--- config.mk ---
export PLATFORM = asap7
export DESIGN_NAME = fpmul_pipe
export DESIGN_NICKNAME = d
export VERILOG_FILES = /design/src/rtl/fp_pkg.sv /design/src/rtl/fp_round_pack.sv /design/src/rtl/fpmul_pipe.sv
export SDC_FILE = /design/constraint.sdc
export NUM_CORES = 2
export LEC_CHECK = 0
export ABC_AREA = 0
export BUFFER_PORTS_ARGS = -buffer_cell BUFx2_ASAP7_75t_R
export CAP_MARGIN = 20
export CORE_ASPECT_RATIO = 0.8
export CORE_MARGIN = 1
export CORE_UTILIZATION = 40
export CORNER = TC
export CTS_BUF_LIST = BUFx2_ASAP7_75t_R BUFx4_ASAP7_75t_R BUFx8_ASAP7_75t_R
export CTS_CLUSTER_SIZE = 16
export DETAILED_ROUTE_END_ITERATION = 12
export GPL_TIMING_DRIVEN = 0
export PLACE_DENSITY_LB_ADDON = 0.05
export SKIP_CTS_REPAIR_TIMING = 1
export SLEW_MARGIN = 30
export SYNTH_ARGS = -nofsm -noshare
export SYNTH_HDL_FRONTEND = slang
export SYNTH_SLANG_ARGS = --single-unit
--- constraint.sdc ---
# times in ps, capacitances in fF
create_clock -name clk -period 1212 [get_ports clk]
set_input_delay 121.2 -clock clk [delete_from_list [all_inputs] [get_ports clk]]
set_output_delay 121.2 -clock clk [all_outputs]
set_load 10 [all_outputs]
--- src/rtl/fp_pkg.sv ---
// Shared definitions for the parametrised floating-point datapath:
// operand classes, exception flag bit positions and format constants.
package fp_pkg;

    // Operand classification produced by the unpack stage.
    typedef enum logic [2:0] {
        ZERO,
        SUB,
        NORM,
        INF,
        QNAN,
        SNAN
    } fp_class_e;

    // Bit positions inside the 5-bit exception flag vector.
    localparam int FLAG_INEXACT   = 0;
    localparam int FLAG_UNDERFLOW = 1;
    localparam int FLAG_OVERFLOW  = 2;
    localparam int FLAG_DIVZERO   = 3;
    localparam int FLAG_INVALID   = 4;

    // Exponent bias for an exp_w-bit exponent field.
    function automatic int fp_bias(input int exp_w);
        return (1 << (exp_w - 1)) - 1;
    endfunction

    // Canonical quiet NaN, right-aligned in a wide vector; callers keep
    // the low 1+exp_w+frac_w bits.
    function automatic logic [127:0] fp_qnan(input int exp_w, input int frac_w);
        logic [127:0] r;
        r = '0;
        for (int i = 0; i < exp_w; i++) begin
            r[frac_w + i] = 1'b1;
        end
        r[frac_w - 1] = 1'b1;
        return r;
    endfunction

endpackage

--- src/rtl/fp_round_pack.sv ---
// Normalise, round-to-nearest-even and pack a raw significand product.
// Purely combinational; overflow saturates to signed infinity and
// underflow flushes to signed zero.
module fp_round_pack
    import fp_pkg::*;
#(
    parameter int EXP_W  = 8,
    parameter int FRAC_W = 23
) (
    input  logic                        sign,
    input  logic [EXP_W+1:0]            exp_in,   // two's-complement biased exponent
    input  logic [2*(FRAC_W+1)-1:0]     prod,
    output logic [EXP_W+FRAC_W:0]       result,
    output logic [4:0]                  flags
);

    localparam int P  = 2 * (FRAC_W + 1);
    localparam int EW = EXP_W + 2;

    logic              msb;
    logic [FRAC_W-1:0] frac_t;
    logic              guard;
    logic              sticky;
    logic              inc;
    logic [FRAC_W:0]   frac_r;
    logic [EW-1:0]     exp_n;
    logic [EW-1:0]     exp_f;
    logic              ovf;
    logic              unf;

    // Normalise to a leading one, round, then range-check the exponent.
    always_comb begin
        msb = prod[P-1];
        if (msb) begin
            frac_t = prod[P-2 -: FRAC_W];
            guard  = prod[FRAC_W];
            sticky = |prod[FRAC_W-1:0];
        end else begin
            frac_t = prod[P-3 -: FRAC_W];
            guard  = prod[FRAC_W-1];
            sticky = |prod[FRAC_W-2:0];
        end
        inc    = guard & (sticky | frac_t[0]);
        frac_r = {1'b0, frac_t} + {{FRAC_W{1'b0}}, inc};
        exp_n  = exp_in + {{(EW-1){1'b0}}, msb};
        // A rounding carry leaves the fraction at zero and bumps the exponent.
        exp_f  = exp_n + {{(EW-1){1'b0}}, frac_r[FRAC_W]};
        ovf    = !exp_f[EW-1] && (exp_f[EW-2:0] >= {1'b0, {EXP_W{1'b1}}});
        unf    = exp_f[EW-1] || (exp_f == '0);

        result = {sign, exp_f[EXP_W-1:0], frac_r[FRAC_W-1:0]};
        flags  = '0;
        flags[FLAG_INEXACT] = guard | sticky;
        if (ovf) begin
            result = {sign, {EXP_W{1'b1}}, {FRAC_W{1'b0}}};
            flags[FLAG_OVERFLOW] = 1'b1;
            flags[FLAG_INEXACT]  = 1'b1;
        end else if (unf) begin
            result = {sign, {EXP_W{1'b0}}, {FRAC_W{1'b0}}};
            flags[FLAG_UNDERFLOW] = 1'b1;
            flags[FLAG_INEXACT]   = 1'b1;
        end
    end

endmodule

--- src/rtl/fpmul_pipe.sv ---
// Three-stage pipelined IEEE 754 multiplier: S1 unpack/classify,
// S2 significand multiply, S3 round/pack into the output registers.
//
// Handshake: a transfer happens on a clock edge where valid && ready on
// that side. The pipe stalls as a whole when out_valid && !out_ready;
// in_ready is the inverse of that stall and never looks at in_valid.
// While stalled every stage (including empty ones) holds its contents.
module fpmul_pipe
    import fp_pkg::*;
#(
    parameter int EXP_W  = 8,
    parameter int FRAC_W = 23,
    parameter int TAG_W  = 4
) (
    input  logic                   clk,
    input  logic                   rst,
    input  logic                   in_valid,
    output logic                   in_ready,
    input  logic [EXP_W+FRAC_W:0]  in_a,
    input  logic [EXP_W+FRAC_W:0]  in_b,
    input  logic [TAG_W-1:0]       in_tag,
    output logic                   out_valid,
    input  logic                   out_ready,
    output logic [EXP_W+FRAC_W:0]  out_result,
    output logic [TAG_W-1:0]       out_tag,
    output logic [4:0]             out_flags
);

    localparam int W  = 1 + EXP_W + FRAC_W;
    localparam int P  = 2 * (FRAC_W + 1);
    localparam int EW = EXP_W + 2;

    localparam int             BIAS       = fp_bias(EXP_W);
    localparam logic [EW-1:0]  BIAS_V     = BIAS[EW-1:0];
    localparam logic [127:0]   QNAN_WIDE  = fp_qnan(EXP_W, FRAC_W);
    localparam logic [W-1:0]   QNAN_V     = QNAN_WIDE[W-1:0];

    function automatic fp_class_e classify(input logic [EXP_W-1:0] e,
                                           input logic [FRAC_W-1:0] f);
        if (e == '0) begin
            return (f == '0) ? ZERO : SUB;
        end else if (&e) begin
            if (f == '0) return INF;
            return f[FRAC_W-1] ? QNAN : SNAN;
        end
        return NORM;
    endfunction

    logic advance;

    // S1 combinational signals
    fp_class_e       cls_a, cls_b;
    logic            a_nan, b_nan, a_inf, b_inf, a_zero, b_zero;
    logic            sign_c;
    logic            spec_c;
    logic [W-1:0]    spec_res_c;
    logic [4:0]      spec_flags_c;
    logic [EW-1:0]   exp_sum_c;

    // S1 registers
    logic              s1_valid;
    logic              s1_sign;
    logic [EW-1:0]     s1_exp;
    logic [FRAC_W:0]   s1_sig_a, s1_sig_b;
    logic              s1_spec;
    logic [W-1:0]      s1_spec_res;
    logic [4:0]        s1_spec_flags;
    logic [TAG_W-1:0]  s1_tag;

    // S2 registers
    logic              s2_valid;
    logic              s2_sign;
    logic [EW-1:0]     s2_exp;
    logic [P-1:0]      s2_prod;
    logic              s2_spec;
    logic [W-1:0]      s2_spec_res;
    logic [4:0]        s2_spec_flags;
    logic [TAG_W-1:0]  s2_tag;

    // S3 combinational result
    logic [W-1:0]      rp_result;
    logic [4:0]        rp_flags;

    assign advance  = !(out_valid && !out_ready);
    assign in_ready = advance;

    // Classify operands and resolve special cases ahead of the arithmetic path.
    always_comb begin
        cls_a  = classify(in_a[W-2:FRAC_W], in_a[FRAC_W-1:0]);
        cls_b  = classify(in_b[W-2:FRAC_W], in_b[FRAC_W-1:0]);
        a_nan  = (cls_a == QNAN) || (cls_a == SNAN);
        b_nan  = (cls_b == QNAN) || (cls_b == SNAN);
        a_inf  = (cls_a == INF);
        b_inf  = (cls_b == INF);
        // Subnormals are treated as zero on input.
        a_zero = (cls_a == ZERO) || (cls_a == SUB);
        b_zero = (cls_b == ZERO) || (cls_b == SUB);
        sign_c = in_a[W-1] ^ in_b[W-1];

        spec_c       = 1'b0;
        spec_res_c   = '0;
        spec_flags_c = '0;
        if (a_nan || b_nan) begin
            spec_c     = 1'b1;
            spec_res_c = QNAN_V;
            spec_flags_c[FLAG_INVALID] = (cls_a == SNAN) || (cls_b == SNAN);
        end else if ((a_inf && b_zero) || (a_zero && b_inf)) begin
            spec_c     = 1'b1;
            spec_res_c = QNAN_V;
            spec_flags_c[FLAG_INVALID] = 1'b1;
        end else if (a_inf || b_inf) begin
            spec_c     = 1'b1;
            spec_res_c = {sign_c, {EXP_W{1'b1}}, {FRAC_W{1'b0}}};
        end else if (a_zero || b_zero) begin
            spec_c     = 1'b1;
            spec_res_c = {sign_c, {EXP_W{1'b0}}, {FRAC_W{1'b0}}};
        end

        exp_sum_c = {2'b00, in_a[W-2:FRAC_W]} + {2'b00, in_b[W-2:FRAC_W]} - BIAS_V;
    end

    // S1: register unpacked operands.
    always_ff @(posedge clk) begin
        if (rst) begin
            s1_valid      <= 1'b0;
            s1_sign       <= 1'b0;
            s1_exp        <= '0;
            s1_sig_a      <= '0;
            s1_sig_b      <= '0;
            s1_spec       <= 1'b0;
            s1_spec_res   <= '0;
            s1_spec_flags <= '0;
            s1_tag        <= '0;
        end else if (advance) begin
            s1_valid      <= in_valid;
            s1_sign       <= sign_c;
            s1_exp        <= exp_sum_c;
            s1_sig_a      <= {1'b1, in_a[FRAC_W-1:0]};
            s1_sig_b      <= {1'b1, in_b[FRAC_W-1:0]};
            s1_spec       <= spec_c;
            s1_spec_res   <= spec_res_c;
            s1_spec_flags <= spec_flags_c;
            s1_tag        <= in_tag;
        end
    end

    // S2: full-width significand product.
    always_ff @(posedge clk) begin
        if (rst) begin
            s2_valid      <= 1'b0;
            s2_sign       <= 1'b0;
            s2_exp        <= '0;
            s2_prod       <= '0;
            s2_spec       <= 1'b0;
            s2_spec_res   <= '0;
            s2_spec_flags <= '0;
            s2_tag        <= '0;
        end else if (advance) begin
            s2_valid      <= s1_valid;
            s2_sign       <= s1_sign;
            s2_exp        <= s1_exp;
            s2_prod       <= {{(FRAC_W+1){1'b0}}, s1_sig_a} * {{(FRAC_W+1){1'b0}}, s1_sig_b};
            s2_spec       <= s1_spec;
            s2_spec_res   <= s1_spec_res;
            s2_spec_flags <= s1_spec_flags;
            s2_tag        <= s1_tag;
        end
    end

    fp_round_pack #(
        .EXP_W  (EXP_W),
        .FRAC_W (FRAC_W)
    ) u_round_pack (
        .sign   (s2_sign),
        .exp_in (s2_exp),
        .prod   (s2_prod),
        .result (rp_result),
        .flags  (rp_flags)
    );

    // S3: select special or rounded result into the output registers.
    always_ff @(posedge clk) begin
        if (rst) begin
            out_valid  <= 1'b0;
            out_result <= '0;
            out_tag    <= '0;
            out_flags  <= '0;
        end else if (advance) begin
            out_valid  <= s2_valid;
            out_result <= s2_spec ? s2_spec_res : rp_result;
            out_tag    <= s2_tag;
            out_flags  <= s2_spec ? s2_spec_flags : rp_flags;
        end
    end

endmodule

======== Word-level counts from Yosys, hierarchy flattened ========
Cells that the tools add are included.
operators by class
  equality and inequality tests ........... 8
  magnitude comparators ................... 1
  multiply operators ...................... 1
  $add $sub $neg .......................... 5
  shift operators ......................... 0
  bitwise operators ....................... 4
  reduce and logical (&&, ||, !) cells .... 28
  mux-type cells .......................... 45
  div/mod/pow operators ................... 0
operators with widths
  kind                  count
  $mux 32               5
  $mux 31               2
  $mul 24x24->48        1
  $logic_not 23->1      2
  $mux 3                10
  $mux 1                25
  $add 23x1->24         1
  $mux 23               1
  $reduce_or 23->1      1
  $reduce_or 22->1      1
  $add 10x1->10         2
  $logic_not 8->1       2
  $reduce_and 8->1      2
  $eq 3x3->1 const B    4
  $logic_not 10->1      1
  $logic_or 1x1->1      10
  $sub 9x7->10 const B  1
  $add 8x8->9           1
  $ge 9x8->1 const B    1
  $eq 3x1->1 const B    2
  $eq 3x2->1 const B    2
  $logic_not 3->1       2
  $mux 5                1
  $logic_and 1x1->1     4
  other kinds (5)       8
word-level totals
  ROM bits ................................ 0
  memories ................................ 0
  output and inout bits ................... 43
  RAM bits ................................ 0
  bits in registers ....................... 238
  latch bits .............................. 0

======== Logic depth before layout (Yosys ltp) ========
  word-level depth ........................ 15
  mapped depth ............................ 28
  gate-level depth less buffers ........... 25

======== Cells and area by module ========
A second synthesis with hierarchy kept.
second synthesis, totals
  cells, all modules ...................... 3708
  area, all modules ....................... 405.543 µm²
by module, submodules not included
  module         area each (µm²)  times used  cells each  sequential area each (µm²)
  fpmul_pipe     381.690          1           3480        52.196
  fp_round_pack  23.853           1           228         0.000

======== Least setup slack after synthesis ========
OpenSTA, ideal clock, no wires.
  path kind ............................... flip-flop to flip-flop
  start ................................... reg s1_sig_a[22]
  end ..................................... reg s2_prod[44]
  period minus slack after synthesis ...... 983.8 ps
  setup time .............................. 21.2 ps
  data arrival time ....................... 962.5 ps
  setup slack ............................. 228.2 ps
  path buffers ............................ 3
  cell stages (with the launch flop) ...... 28
  cells stage by stage .................... DFFHQNx1 -> BUFx2 -> BUFx2 -> BUFx2 -> NOR2x1 -> FAx1 -> INVx1 -> FAx1 -> INVx1 -> FAx1 -> INVx1 -> FAx1 -> INVx1 -> FAx1 -> INVx1 -> FAx1 -> INVx1 -> FAx1 -> OR2x2 -> MAJx2 -> OA211x2 -> OA211x2 -> OA21x2 -> OA21x2 -> OA221x2 -> OA21x2 -> XNOR2x2 -> OAI22x1
on the way
  word-level cells in the longest chain between the ends .. 1
RTL lines
  item                      RTL line           text
  start: declaration        fpmul_pipe.sv:64   logic [FRAC_W:0] s1_sig_a, s1_sig_b;
  start signal: assignment  fpmul_pipe.sv:138  s1_sig_a <= {1'b1, in_a[FRAC_W-1:0]};
  $mul 24x24->48            fpmul_pipe.sv:162  s2_prod <= {{(FRAC_W+1){1'b0}}, s1_sig_a} * {{(FRAC_W+1){1'b0}}, s1_sig_b};
  end signal: assignment    fpmul_pipe.sv:162
  end: declaration          fpmul_pipe.sv:74   logic [P-1:0] s2_prod;
No other way between the ends.
A chain may end at the register's enable or synchronous reset.

======== Final worst setup path ========
  start ................................... reg s1_sig_a[22]
  end ..................................... reg s2_prod[46]
The elaborated chain is that of the path after synthesis.

==> flow_summary_export.csv <==
group,metric,value,unit
floorplan,die_w,37.02,um
status,status,"finished clean",
sta,drv_slew,0,
setup_path,crit_path_start_kind,"flip-flop",
synth,synth-seq-area-share,13.23,%
floorplan,core_area,971.6,um^2
grt,grt_max_degree,18,
setup_path,crit_required,1267,ps
final_layout,nets,4248,
clock_network,clk_path_buf_depth,2,
drt,num_vias,29031,
grt,grt_pass1_wl,16800,um
synth,synth_warnings,1,
clock_network,clock-sinks,178,
drt,drc_errors,0,
sta,fin_crit,1164,ps
floorplan,die_y,30.01,um
final_layout,multi_input_area,284.5,um^2
placement,place.gp.congestion,0.6134,
synth,synth_xor_area_share,9.973,%
drt,initialDrtViolationCount,654,
synth,yosysTopAreaCell,"FAx1",
synth,syn_inst,3561,
setup_path,crit_type,"flip-flop to flip-flop",
sta,tns,0,ps
synth,ys_ff_latch,178,
clock_network,htree_levels,4,
floorplan,ios,115,
power,p_per_area,4122,nW/um^2
synth,synth_compound_area_share,10.41,%
floorplan,rows,103,
clock_network,clock_latency,70,ps
clock_network,clk_pin_slew,21,ps
placement,place.port_buffers,113,
power,p_leak,0.3389,uW
power,ir_drop,2.067,mV
synth,synth_fa_ha_area_share,26.56,%
synth,ys_types,44,
synth,synthFlopType,"DFFHQNx1",
final_layout,drive_above_1_share,29.53,%
synth,synthTopCellsByCount,"911 x INVx1, 598 x NOR2x1, 481 x FAx1",
floorplan,start_util,40.38,%
setup_path,crit_path_end_kind,"flip-flop",
synth,synth_comb_area_leader,"adder cells",
job,timing.max_cap.violations,0,
synth,synth_nets,4114,
drt,first_pass_iters,4,
sta,rsz0062_at_grt,"no",
setup_path,cp.arrival,1218,ps
drt,vias_per_cell,7.320,
final_layout,syn2layout_area_growth,5.447,%
drt,ant_nets,0,
final_layout,fill_cells,5254,
floorplan,dieArea,1111,um^2
hold_path,min_path_type,"flip-flop to flip-flop",
final_layout,antenna_cells,0,
sta,finalCritPeriodShare,96.01,%
sta,finalHoldViolCount,0,
drt,drt_wl_total,11550,um
sta,skew,7.347,ps
sta,fmax,859.4,MHz
synth,yosys.area_share.simple,25.57,%
placement,post-dp-hpwl,9519,um
sta,slew_headroom,47.51,%
sta,tightest_slew,168.0,ps
clock_network,cts_root_buf,"BUFx8",
grt,grt_pass1_vias,26875,
synth,ys_top_cells_by_area,"FAx1 25%, NOR2x1 13%, DFFHQNx1 13%",
synth,async_flop_share,0,%
setup_path,worstPathMaxFanout,10,
sta,setup_viol,0,
synth,yosysMostFrequentCell,"INVx1",
grt,grt_usage,12.60,%
synth,syn_area,392.4,um^2
synth,synth_top_area_share,25.02,%
clock_network,cts_inserted_buffers,17,
synth,syn-mean-instance-area,0.1102,um^2
grt,grt-ovfl-total,0,
drt,routedWlPerCell,2.913,um
final_layout,seq_area,51.90,um^2
clock_network,cts_tree,"built",
power,p_total,1705,uW
layout by cell type, fill, tap and decap left out, types with 62 or more instances in the layout:
cell,synthesis,layout
OA21x2,74,74
BUFx2,215,328
OA211x2,133,133
XOR2x2,96,96
OR3x1,74,74
XNOR2x2,148,148
NAND2x1,145,145
AND2x2,97,97
NOR2x1,598,598
OR2x2,120,120
INVx1,911,911
AO21x1,62,62
FAx1,481,481
DFFHQNx1,178,178
layer usage:
layer | global-route usage [%] | vias to the layer above | routed length, um
M2 | 31.98 | 17236 | 4705
M1 | - | 9735 | -
M5 | 1.063 | 2 | 129
M7 | 0 | - | 0
M6 | 0 | 0 | 0
M3 | 24.16 | 1914 | 5358
M4 | 4.403 | 144 | 1360
power breakdown:
group	switching (uW)	internal (uW)	leakage (uW)
Combinational	725	601	0.293
Sequential	22.1	225	0.0401
Clock	74.9	57.5	0.00610
Total	822	883	0.339
state kept, by name, indices dropped and copies added (netlist names):
name and cells:
s2_prod 48, out_result 32, s1_sig_a 24, s1_sig_b 23, s1_exp 10, s2_exp 10
out_flags 4, out_tag 4, s1_tag 4, s2_tag 4, s1_spec_res 3, s2_spec_res 3
out_valid 1, s1_sign 1, s1_spec 1, s1_spec_flags 1, s1_valid 1, s2_sign 1
s2_spec 1, s2_spec_flags 1, s2_valid 1
cell type report:
type                            count  area share, %
Clock buffer                       18         0.7612
Tap cell                          258          1.818
Clock inverter                     14         0.5532
Buffer                            218          3.866
Inverter                          912          9.645
Multi-Input combinational cell   2252          68.77
Tie cell                            1        0.01057
Sequential cell                   178          12.54
Timing Repair Buffer              115          2.033
through the flow:
stage	area [um^2]	setup slack [ps]	hold WS (ps)	util [%]	cells
3_3_place_gp	408.1	36.49	54.34	42.01	3932
6_report	413.8	48.41	53.94	42.58	3966
3_5_place_dp	408.1	37.28	54.26	42.01	3932
5_1_grt	413.8	9.944	56.64	42.58	3966
2_1_floorplan	392.4	228.3	51.72	-	3561
4_1_cts	413.6	36.18	54.49	42.57	3964
kinds of logic (layout without fill, tap and decap cells):
group / after synthesis / count (layout)
XOR/XNOR: 244 / 244
AO/OA/AOI/OAI: 356 / 356
buffers and inverters: 1130 / 1277
adder cells (fa/ha/maj): 527 / 527
AND/OR/NAND/NOR: 1125 / 1125
other: 1 / 1
flip-flops: 178 / 178
worst paths after layout:
| path | from | endpoint | slack [ps] | depth (start not counted) |
|---|---|---|---|---|
| worst max-delay path | s1_sig_a[22] | s2_prod[46] | 48 | 27 |
| worst max register to register | s1_sig_a[22] | s2_prod[46] | 48 | 27 |
| worst min register to register | s2_prod[45] | s2_prod[45] | 54 | 1 |
| worst min-delay path | s2_prod[45] | s2_prod[45] | 54 | 1 |
worst max-delay path, cell delays in order, from the launching register on:
cell and delay, ps:
DFFHQNx1 78, BUFx2 49, BUFx2 57, BUFx2 64, NOR2x1 34, FAx1 43
INVx1 20, FAx1 58, INVx1 19, FAx1 39, INVx1 19, FAx1 57
INVx1 18, FAx1 48, INVx1 22, FAx1 44, INVx1 19, FAx1 112
XOR2x2 67, AND4x1 34, INVx1 15, OR3x1 28, OA211x2 43, AO21x1 35
OR5x1 52, AND3x1 21, XNOR2x2 28, AOI21x1 12
No activity file was read; power rests on OpenSTA's default activity.
